--- config.mk ---
export PLATFORM = asap7
export DESIGN_NAME = des_subkey_sequencer
export DESIGN_NICKNAME = d
export VERILOG_FILES = /design/src/rtl/des_subkey_sequencer.sv
export SDC_FILE = /design/constraint.sdc
export NUM_CORES = 1
export LEC_CHECK = 0
export BUFFER_PORTS_ARGS = -buffer_cell BUFx2_ASAP7_75t_R
export CORE_MARGIN = 1
export CORE_UTILIZATION = 46
export CORNER = WC
export CTS_CLUSTER_DIAMETER = 40
export CTS_CLUSTER_SIZE = 24
export DETAILED_ROUTE_END_ITERATION = 7
export HOLD_SLACK_MARGIN = 6.0
export PLACE_DENSITY = 0.67
export SYNTH_ARGS = -nofsm -noshare
export SYNTH_HDL_FRONTEND = slang
export SYNTH_SLANG_ARGS = --single-unit
export TNS_END_PERCENT = 1
--- constraint.sdc ---
# times in ps, capacitances in fF
create_clock -name clk -period 1010 [get_ports clk]
set_input_delay 50.5 -clock clk [delete_from_list [all_inputs] [get_ports clk]]
set_output_delay 50.5 -clock clk [all_outputs]
set_load 2 [all_outputs]
--- src/rtl/des_subkey_sequencer.sv ---
//------------------------------------------------------------------------------
// des_subkey_sequencer
//
// Streams the sixteen 48-bit DES round subkeys for one 64-bit key, one per
// handshake. The default order is decryption order (K16 first, K1 last).
// It walks the C/D halves backwards by rotating right. K16 is taken straight
// from PC-1 of the key, because the full shift schedule adds up to 28 and so
// returns C/D to their starting value.
//
// Optional build macro:
//   DES_ENCRYPT_ORDER_EN - adds the 'decrypt' input, which is sampled when a
//                          key is accepted. decrypt=0 selects encryption
//                          order (K1 first, left rotation). decrypt=1 keeps
//                          decryption order.
//
// Ports:
//   clk, rst_n            clock, asynchronous active-low reset
//   key_valid / key_ready key input handshake (ready only while idle)
//   key[1:64]             DES key, bit 1 = MSB; parity bits are never used
//   decrypt               (macro only) order select, sampled at key accept
//   sk_valid / sk_ready   subkey output handshake, full backpressure
//   subkey[1:48]          PC-2 of the current C/D registers
//   sk_round[4:0]         round number of the presented subkey, 0 when idle
//   sk_last               presented subkey is the final one of the sequence
//------------------------------------------------------------------------------
`timescale 1ns/1ps

module des_subkey_sequencer (
  input  logic        clk,
  input  logic        rst_n,
  input  logic        key_valid,
  output logic        key_ready,
  input  logic [1:64] key,
`ifdef DES_ENCRYPT_ORDER_EN
  input  logic        decrypt,
`endif
  output logic        sk_valid,
  input  logic        sk_ready,
  output logic [1:48] subkey,
  output logic [4:0]  sk_round,
  output logic        sk_last
);

  typedef enum logic {
    S_IDLE = 1'b0,
    S_EMIT = 1'b1
  } state_e;

  state_e      state_q, state_d;
  logic [1:28] c_q, c_d;
  logic [1:28] d_q, d_d;
  logic [4:0]  round_q, round_d;
  logic        last_q, last_d;
  logic        dec_q, dec_d;

  logic [1:28] c0, d0;     // PC-1 halves of the incoming key (C0 / D0)
  logic [1:56] cd;         // current {C,D} feeding PC-2
  logic        load_dec;   // order requested for the key being accepted

`ifdef DES_ENCRYPT_ORDER_EN
  assign load_dec = decrypt;
`else
  assign load_dec = 1'b1;
`endif

  //----------------------------------------------------------------------------
  // Fixed DES tables
  //----------------------------------------------------------------------------

  // PC-1, left half (C0). The parity bits 8,16,...,64 never appear.
  assign c0 = {key[57], key[49], key[41], key[33], key[25], key[17], key[ 9],
               key[ 1], key[58], key[50], key[42], key[34], key[26], key[18],
               key[10], key[ 2], key[59], key[51], key[43], key[35], key[27],
               key[19], key[11], key[ 3], key[60], key[52], key[44], key[36]};

  // PC-1, right half (D0).
  assign d0 = {key[63], key[55], key[47], key[39], key[31], key[23], key[15],
               key[ 7], key[62], key[54], key[46], key[38], key[30], key[22],
               key[14], key[ 6], key[61], key[53], key[45], key[37], key[29],
               key[21], key[13], key[ 5], key[28], key[20], key[12], key[ 4]};

  assign cd = {c_q, d_q};

  // PC-2 compresses the 56-bit {C,D} into the 48-bit round subkey. It is
  // driven only from registers, so the subkey stays stable during a stall.
  assign subkey = {cd[14], cd[17], cd[11], cd[24], cd[ 1], cd[ 5],
                   cd[ 3], cd[28], cd[15], cd[ 6], cd[21], cd[10],
                   cd[23], cd[19], cd[12], cd[ 4], cd[26], cd[ 8],
                   cd[16], cd[ 7], cd[27], cd[20], cd[13], cd[ 2],
                   cd[41], cd[52], cd[31], cd[37], cd[47], cd[55],
                   cd[30], cd[40], cd[51], cd[45], cd[33], cd[48],
                   cd[44], cd[49], cd[39], cd[56], cd[34], cd[53],
                   cd[46], cd[42], cd[50], cd[36], cd[29], cd[32]};

  //----------------------------------------------------------------------------
  // Helpers
  //----------------------------------------------------------------------------

  // Rounds 1, 2, 9 and 16 shift by one position. All other rounds shift by two.
  function automatic logic single_shift(input logic [4:0] r);
    return (r == 5'd1) || (r == 5'd2) || (r == 5'd9) || (r == 5'd16);
  endfunction

  // Left rotation moves bit 2 into bit 1, toward the MSB end.
  function automatic logic [1:28] rot_l(input logic [1:28] x, input logic by_one);
    return by_one ? {x[2:28], x[1]} : {x[3:28], x[1:2]};
  endfunction

  // Right rotation undoes rot_l. Applying it to C_r by s(r) gives C_(r-1).
  function automatic logic [1:28] rot_r(input logic [1:28] x, input logic by_one);
    return by_one ? {x[28], x[1:27]} : {x[27:28], x[1:26]};
  endfunction

  //----------------------------------------------------------------------------
  // Next-state logic
  //----------------------------------------------------------------------------
  // NOTE: every signal this block writes gets a default first. A path that
  // does not assign a signal then holds its value, and no latch is inferred.
  always_comb begin
    state_d = state_q;
    c_d     = c_q;
    d_d     = d_q;
    round_d = round_q;
    last_d  = last_q;
    dec_d   = dec_q;

    unique case (state_q)
      S_IDLE: begin
        if (key_valid) begin
          state_d = S_EMIT;
          dec_d   = load_dec;
          last_d  = 1'b0;
          if (load_dec) begin
            // C16/D16 equals C0/D0, so K16 is presented straight away.
            c_d     = c0;
            d_d     = d0;
            round_d = 5'd16;
          end else begin
            // Encryption order starts at C1/D1 (s(1) = 1).
            c_d     = rot_l(c0, 1'b1);
            d_d     = rot_l(d0, 1'b1);
            round_d = 5'd1;
          end
        end
      end

      S_EMIT: begin
        if (sk_ready) begin
          if (last_q) begin
            // C/D are left as they are. Only the visible status is cleared.
            state_d = S_IDLE;
            round_d = 5'd0;
            last_d  = 1'b0;
          end else if (dec_q) begin
            c_d     = rot_r(c_q, single_shift(round_q));
            d_d     = rot_r(d_q, single_shift(round_q));
            round_d = round_q - 5'd1;
            last_d  = (round_q == 5'd2);
          end else begin
            c_d     = rot_l(c_q, single_shift(round_q + 5'd1));
            d_d     = rot_l(d_q, single_shift(round_q + 5'd1));
            round_d = round_q + 5'd1;
            last_d  = (round_q == 5'd15);
          end
        end
      end

      default: state_d = S_IDLE;
    endcase
  end

  //----------------------------------------------------------------------------
  // State registers
  //----------------------------------------------------------------------------
  // NOTE: sequential state uses non-blocking assignments. Every flop then
  // samples the pre-edge values, whatever order the statements are in.
  always_ff @(posedge clk or negedge rst_n) begin
    if (!rst_n) begin
      state_q <= S_IDLE;
      c_q     <= '0;
      d_q     <= '0;
      round_q <= 5'd0;
      last_q  <= 1'b0;
      dec_q   <= 1'b1;
    end else begin
      state_q <= state_d;
      c_q     <= c_d;
      d_q     <= d_d;
      round_q <= round_d;
      last_q  <= last_d;
      dec_q   <= dec_d;
    end
  end

  //----------------------------------------------------------------------------
  // Outputs (all taken straight from registers)
  //----------------------------------------------------------------------------
  assign key_ready = (state_q == S_IDLE);
  assign sk_valid  = (state_q == S_EMIT);
  assign sk_round  = round_q;
  assign sk_last   = last_q;

endmodule
==> flow_summary.ini, run 1 <==
[global_route]
grt_first_pass_wirelength_um = 2515
grtUsageTotal = 0.09197
grt_max_degree = 113
grt-ovfl-total = 0
grt_pass1_vias = 5275

[floorplan]
initial_utilization = 0.4710
pin_count = 124
rows = 45
die_x_um = 14.40
dieHeight_um = 14.40
core_sq_um = 150.2
dieArea_sq_um = 207.4

[layout]
antenna_cells = 0
area_delta_synth_final_pct = 6.428
design_area_sq_um = 75.32
layout-drive-gt1-share = 0.2939
fill_cells = 828
fin_nets = 706

[yosys]
syn_avg_cell_area_sq_um = 0.1237
syn_area_sq_um = 70.77
ys.warnings.count = 1
ys_seq_area_frac = 0.3375
synth-seq-cells = 63
synthFlopType = DFFASRHQNx1
synth_cell_types = 31
async_flop_share = 1.000
netlist_instances = 572

[setup_path]
worstPathRequired_ps = 1091
worstPathArrival_ps = 748
r2r-start = sk_valid
crit_type = flop to flop
startpoint_type = flop
crit_buf_inv = 1
path_max_fanout = 58
r2r_cells = 6
worst_r2r_endpoint = d_q[14]
max_stage_delay_ps = 155
slowest_stage = AO21x2
critPathTopFamily = compound AO/OA/AOI/OAI gates
r2r_slack_ps = 343
crit_chain = AND2x4, AO21x2, BUFx6f, NOR2x1, OR4x1, OA211x2
endpoint_kind = flop

[sta]
clock_skew_ps = 5.414
period_needed_ps = 666.7
hold_violations = 0
setup_viol = 0
max_slew_margin = 0.1795
finalSetupTns_ps = 0
final_max_slew_viol_count = 0
worst_pin_slew_ps = 262.6
clock.fmax_mhz = 1500
rsz0062_at_grt = no
fin_crit_sh = 0.6601

[placed_design]
dpl.hpwl_um = 1017
place_area_sq_um = 73.03
io_buffers = 115
gp_congestion = 0.5513

[clock_tree]
h-tree-depth = 3
clock_path_buffers = 2
clock-sinks = 63
cts_made_buffers = 9
clock_latency_ps = 91
root_buffer = BUFx4
cts_tree = done
clk_pin_slew_ps = 32

[detailed_routing]
drcViolationCount = 0
viasPerCell = 7.681
vias = 5630
drt_iter0_markers = 203
postRouteAntennaNets = 0
post_drt_wl_per_cell_um = 2.153
dr.pass1.iters = 4
wl_um = 1578

[pwr]
powerDensity_nw_per_um2 = 4995
ir_drop_uv = 1070
p_leak_nw = 712.4

[hold_path]
hold_path_end = c_q[25]
hp-start = key[60]
hold_path_depth = 3
min_path_type = primary input to flop

[run]
max_cap_viol_count = 0

[status]
outcome = completed
-- flip-flops by register name (all words and copies together) (netlist names) --
register,flops
c_q,28
d_q,28
sk_valid,1
sk_last,1
sk_round,5
-- worst max path at each step --
stage | slack, ps | start | end | cells after the start
final | 343 | sk_valid | d_q[14] | 6
after global routing | 319 | sk_valid | d_q[13] | 6
after CTS | 347 | sk_valid | c_q[8] | 6
after detailed placement | 353 | sk_valid | c_q[8] | 6
after global placement | 354 | sk_valid | d_q[23] | 6
after floorplan | 541 | sk_valid | d_q[28] | 9
-- routing by layer --
layer	routed length [um]	track usage	up-vias	part of all wire
M1	-	-	2041	-
M2	578	0.2078	3040	0.37
M3	752	0.1805	470	0.48
M4	178	0.02690	79	0.11
M5	68	0.03435	0	0.043
M6	0	0	0	0
M7	0	0	-	0
-- cells in the final DEF (no fill, tap or decap), drive strengths merged --
cell type	count
INV	65
NAND2	2
OR3	2
OA211	35
AO21	41
OA31	1
XNOR2	1
AO221	21
AND4	3
AOI22	2
AND2	4
DFFASRHQN	63
NOR2	57
TIEHI	63
AND3	25
AO22	1
OR4	113
AO32	2
BUF	140
OAI21	1
AO31	1
-- cells in the mapped netlist, types with 2 or more instances --
cell / instances / area (sq um)
OR4x1: 113 / 11.53
BUFx2: 103 / 7.509
DFFASRHQNx1: 63 / 23.88
INVx1: 59 / 2.581
NOR2x1: 57 / 4.986
AO21x1: 41 / 3.587
OA211x2: 35 / 4.082
AND3x1: 25 / 2.187
BUFx6f: 23 / 3.353
AO221x1: 21 / 3.062
AND2x2: 3 / 0.2624
AND4x1: 3 / 0.3062
BUFx12f: 3 / 0.7873
AO32x1: 2 / 0.2333
AOI22x1: 2 / 0.2916
INVx3: 2 / 0.1458
NAND2x1: 2 / 0.1750
OR3x1: 2 / 0.1750
-- layout make-up --
cell class | instances | area [sq um] | area share
clock buffers | 15 | 1.852 | 0.02458
clock inverters | 1 | 0.07290 | 0.0009679
inverters | 64 | 2.989 | 0.03968
multi-input cells | 312 | 31.90 | 0.4235
flip-flops and latches | 63 | 23.88 | 0.3171
well taps | 90 | 2.624 | 0.03484
tie cells | 63 | 2.756 | 0.03659
repair buffers | 125 | 9.244 | 0.1227
-- stage by stage --
step	util	std cells	worst slack (ps)	power (mW)	hold slack [ps]
floorplan	-	634	541.5	0.3530	22.25
global placement	0.4861	712	354.4	0.3262	78.11
detailed placement	0.4861	712	353.3	0.3285	78.36
CTS	0.5013	733	347.2	0.3766	11.20
global route	0.5013	733	318.9	0.3915	7.621
finish	0.5013	733	343.3	0.3763	15.01
-- kinds of logic after synthesis --
logic type	share of synthesized area
buffers and inverters	0.2114
flip-flops	0.3375
XOR/XNOR	0.002266
AND/OR/NAND/NOR	0.2794
AO/OA/AOI/OAI	0.1689
other	0.0006180
-- repair_timing --
action                    CTS  global route
setup buffers               0             0
hold buffers                5             0
gates resized for setup     0             0
hold endpoints to repair   32             0
-- power breakdown --
| group | switching [mW] | total (mW) | internal, mW |
|---|---|---|---|
| sequential | 0.0176 | 0.0976 | 0.0798 |
| combinational | 0.107 | 0.232 | 0.124 |
| clock | 0.0205 | 0.0471 | 0.0266 |
| total | 0.145 | 0.376 | 0.231 |
-- worst reg2reg max path: stages, from the launching register on --
cell and delay, ps:
DFFASRHQNx1 120, AND2x4 99, AO21x2 164, BUFx6f 102
NOR2x1 54, OR4x1 61, OA211x2 58
(Power assumes the default switching activity.)
==> run 2: changes to the inputs <==
PLACE_DENSITY = 0.69   (was 0.67)
clock period = 590 ps   (was 1010 ps; I/O delays follow)
==> run 2 against run 1 <==
Against the previous run:
- critical path depth did not move
- sequential cell count is the same
- via count up 1.5%
- hold slack worse by 11 ps
- non-clock buffer count grew 31
- highest routed layer unchanged
==> flow_summary.ini, run 2 (synthesized netlist as in run 1, its figures left out) <==
[status]
outcome = completed

[placed_design]
gp_congestion = 0.5512
io_buffers = 115
dpl.hpwl_um = 1039
place_area_sq_um = 73.72

[clock_tree]
root_buffer = BUFx4
cts_resized = 0
cts_tree = done
clock-sinks = 63
clk_pin_slew_ps = 30
clock_path_buffers = 2
clock_latency_ps = 91
cts_made_buffers = 9
h-tree-depth = 3
post-cts-setup-buffer-count = 0
hold_buffers = 28

[run]
max_cap_viol_count = 0

[setup_path]
path_max_fanout = 24
crit_type = flop to flop
crit_chain = INVx2, AO21x2, BUFx6f, NOR2x1, OR4x1, OA211x2
critPathTopFamily = compound AO/OA/AOI/OAI gates
slowest_stage = DFFASRHQNx1
max_stage_delay_ps = 117
crit_buf_inv = 2
r2r_slack_ps = 81
worst_r2r_endpoint = c_q[17]
endpoint_kind = flop
startpoint_type = flop
r2r_cells = 6
worstPathArrival_ps = 592
r2r-start = sk_valid
worstPathRequired_ps = 672

[floorplan]
die_x_um = 14.40
initial_utilization = 0.4710
pin_count = 124
dieArea_sq_um = 207.4
rows = 45
dieHeight_um = 14.40
core_sq_um = 150.2

[pwr]
ir_drop_uv = 2020
p_total_uw = 643.9
swShare = 0.3876
switching_power_uw = 249.6
internal_power_uw = 393.6
p_comb_frac = 0.630
p_leak_nw = 747.5
powerDensity_nw_per_um2 = 8306
pwr-share-seq = 0.259
clkPwrFrac = 0.111

[sta]
hold_violations = 0
fin_crit_sh = 0.8634
clock_skew_ps = 5.640
period_needed_ps = 509.4
finalSetupTns_ps = 0
max_slew_margin = 0.1026
setup_viol = 0
final_max_slew_viol_count = 0
worst_pin_slew_ps = 287.2
clock.fmax_mhz = 1963
rsz0062_at_grt = no

[global_route]
grtUsageTotal = 0.09427
grt_max_degree = 64
grt_first_pass_wirelength_um = 2578
grt_pass1_vias = 5429
grt-ovfl-total = 0

[detailed_routing]
wl_um = 1619
wl_m4_um = 193
postRouteAntennaNets = 0
drcViolationCount = 0
dr.pass1.iters = 5
routedLengthm2_um = 596
post_drt_wl_per_cell_um = 2.125
vias = 5712
m3WireLength_um = 758
drt_iter0_markers = 192
viasPerCell = 7.496

[layout]
layout-drive-gt1-share = 0.3244
final_common_cell = BUFx2
layout_common_cells = BUFx2, OR4x1, DFFASRHQNx1, TIEHIx1, INVx1
fin_nets = 737
design_area_sq_um = 77.52
antenna_cells = 0
area_delta_synth_final_pct = 9.539

[hold_path]
min_path_type = primary input to asynchronous set/reset pin
-- run 2: cell count changes in the layout (fill, tap and decap cells not counted) --
cell    delta
BUFx10     -2
BUFx8      +1
BUFx2     +26
BUFx3      +2
BUFx6f     +3
INVx3      -1
-- run 2: metrics by stage --
step                setup slack (ps)  hold WS [ps]  cells  utilization
floorplan                      121.5         1.252    634            -
global placement               98.73         67.52    718       0.4906
detailed placement             98.07         67.10    718       0.4906
CTS                            93.64         7.291    760       0.5150
global route                   73.69         6.449    762       0.5160
finish                         80.58         4.186    762       0.5160
-- run 2: layout make-up --
class                   count  area [sq um]
fillers                   850         72.73
well taps                  90         2.624
multi-input cells         312         31.90
inverters                  64         2.989
flip-flops and latches     63         23.88
tie cells                  63         2.756
repair buffers            156         11.75
clock buffers              14         1.618
-- run 2: worst reg2reg max path: cells and delay by family, from the launching register on --
kind | cells | stage delay [ps]
and+or+nand+nor | 2 | 124
DFF | 1 | 117
buffers and inverters | 2 | 122
AOI/OAI and AO/OA | 2 | 139
-- run 2: power by group through the flow --
stage | clock [mW] | combinational (mW) | sequential [mW]
5_1_grt | 0.0766 | 0.424 | 0.169
6_report | 0.0715 | 0.406 | 0.167
3_5_place_dp | 0 | 0.400 | 0.168
2_1_floorplan | 0 | 0.441 | 0.162
3_3_place_gp | 0 | 0.395 | 0.168
4_1_cts | 0.0725 | 0.404 | 0.167
-- run 2: how the worst max path moves through the flow --
stage	start	endpoint	slack [ps]	cells past startpoint
finish	sk_valid	c_q[17]	81	6
global route	sk_round[0]	d_q[8]	74	5
CTS	sk_round[0]	d_q[6]	94	5
detailed placement	sk_valid	d_q[19]	98	6
global placement	sk_valid	d_q[23]	99	6
floorplan	sk_valid	d_q[28]	121	9
-- run 2: per-layer routing --
| layer | up-vias | share of wire | track usage |
|---|---|---|---|
| M1 | 2101 | - | - |
| M6 | 0 | 0 | 0 |
| M4 | 79 | 0.12 | 0.02653 |
| M2 | 3062 | 0.37 | 0.2169 |
| M5 | 0 | 0.043 | 0.03533 |
| M3 | 470 | 0.47 | 0.1825 |
| M7 | - | 0 | 0 |
==> run 3: changes to the inputs <==
CELL_PAD_IN_SITES_DETAIL_PLACEMENT = 1   (was not set)
CELL_PAD_IN_SITES_GLOBAL_PLACEMENT = 2   (was not set)
CORE_UTILIZATION = 32   (was 46)
PLACE_DENSITY = 0.75   (was 0.69)
==> run 3 against run 2 <==
Against the previous run:
- non-clock buffer count grew 3
- sequential share of layout area shrank 0.25 points
- register-to-register slack gained 4 ps
- critical endpoint is now c_q[9]
==> flow_summary.ini, run 3 (synthesized netlist as in run 1, its figures left out) <==
[status]
outcome = completed

[floorplan]
core_sq_um = 215.7
die_x_um = 16.87
initial_utilization = 0.3281
pin_count = 124
dieHeight_um = 16.87
rows = 54
dieArea_sq_um = 284.6

[detailed_routing]
postRouteAntennaNets = 0
drcViolationCount = 0
dr.pass1.iters = 6
vias = 5746
viasPerCell = 7.338
wl_um = 1827
drt_iter0_markers = 203
post_drt_wl_per_cell_um = 2.333

[sta]
clock_skew_ps = 6.616
final_max_slew_viol_count = 0
setup_viol = 0
clock.fmax_mhz = 1977
period_needed_ps = 505.8
hold_violations = 0
max_slew_margin = 0.2449
finalSetupTns_ps = 0
fin_crit_sh = 0.8572
rsz0062_at_grt = no
whs_ps = 12.97
worst_pin_slew_ps = 241.6

[placed_design]
io_buffers = 115
dp_cells = 737
dpl.hpwl_um = 1219
place_area_sq_um = 74.21
gp_congestion = 0.5239

[clock_tree]
cts_made_buffers = 9
root_buffer = BUFx4
clock_path_buffers = 2
clock_latency_ps = 91
clock-sinks = 63
clk_pin_slew_ps = 33
cts_tree = done
h-tree-depth = 3

[global_route]
grt_max_degree = 59
grtUsageTotal = 0.07798
grt_first_pass_wirelength_um = 2862
grt-ovfl-total = 0
grt_pass1_vias = 5781

[pwr]
powerDensity_nw_per_um2 = 8273
p_leak_nw = 746.5
ir_drop_uv = 2289
p_total_uw = 646.6

[setup_path]
worstPathArrival_ps = 587
path_max_fanout = 23
endpoint_kind = flop
startpoint_type = flop
crit_type = flop to flop
worstPathRequired_ps = 672

[run]
max_cap_viol_count = 0

[layout]
layout.cells.non_filler = 783
fin_nets = 740
design_area_sq_um = 78.16
area_delta_synth_final_pct = 10.45
layout_common_cells = BUFx2, OR4x1, DFFASRHQNx1, TIEHIx1, INVx1
antenna_cells = 0
layout-drive-gt1-share = 0.3274
final_common_cell = BUFx2

[hold_path]
min_path_type = primary input to flop
[run 3: changes by cell type in the layout (fill, tap and decap cells not counted), sizes merged]
cell	delta
BUF	+3
[run 3: worst paths after layout]
check | start | end | slack, ps | cells past startpoint
worst max register to register | sk_round[0] | c_q[9] | 84 | 6
worst max-delay path | sk_round[0] | c_q[9] | 84 | 6
min in group asynchronous | rst_n | c_q[10] | 17 | 3
max in group asynchronous | rst_n | sk_last | 406 | 4
worst min register to register | sk_last | sk_round[4] | 108 | 2
worst min-delay path | sk_ready | sk_round[4] | 13 | 4
[run 3: report_power, final]
part           internal, mW  switching (mW)
clock network        0.0384          0.0349
registers             0.137          0.0300
logic                 0.217           0.189
[run 3: cell type report]
class | count | area [sq um]
Tap cell | 108 | 3.149
Inverter | 64 | 2.989
Timing Repair Buffer | 159 | 11.87
Multi-Input combinational cell | 312 | 31.90
Tie cell | 63 | 2.756
Clock buffer | 14 | 1.618
Fill cell | 1362 | 137.6
Sequential cell | 63 | 23.88
[run 3: metal layers]
metal / up-vias / routed length, um / track usage
M3: 406 / 855 / 0.1506
M7: - / 0 / 0
M4: 75 / 181 / 0.02216
M2: 3158 / 716 / 0.1809
M5: 0 / 73 / 0.02826
M1: 2107 / - / -
M6: 0 / 0 / 0
[run 3: through the flow]
stage,setup slack (ps),utilization
global placement,98.86,0.3440
global route,71.40,0.3623
detailed placement,96.36,0.3440
finish,84.23,0.3623
floorplan,121.5,-
CTS,89.24,0.3610
[run 3: what timing repair did]
item	in CTS	in global routing
hold buffers	28	4
endpoints found under the hold margin	70	4
setup buffers	0	0
resized for setup	0	0
[run 3: worst max-delay path, stage by stage, from the launching register on]
cell and delay [ps]:
DFFASRHQNx1 149, INVx6 27, OR4x1 63, AO31x2 59
BUFx5 71, OR4x1 63, OA211x2 57
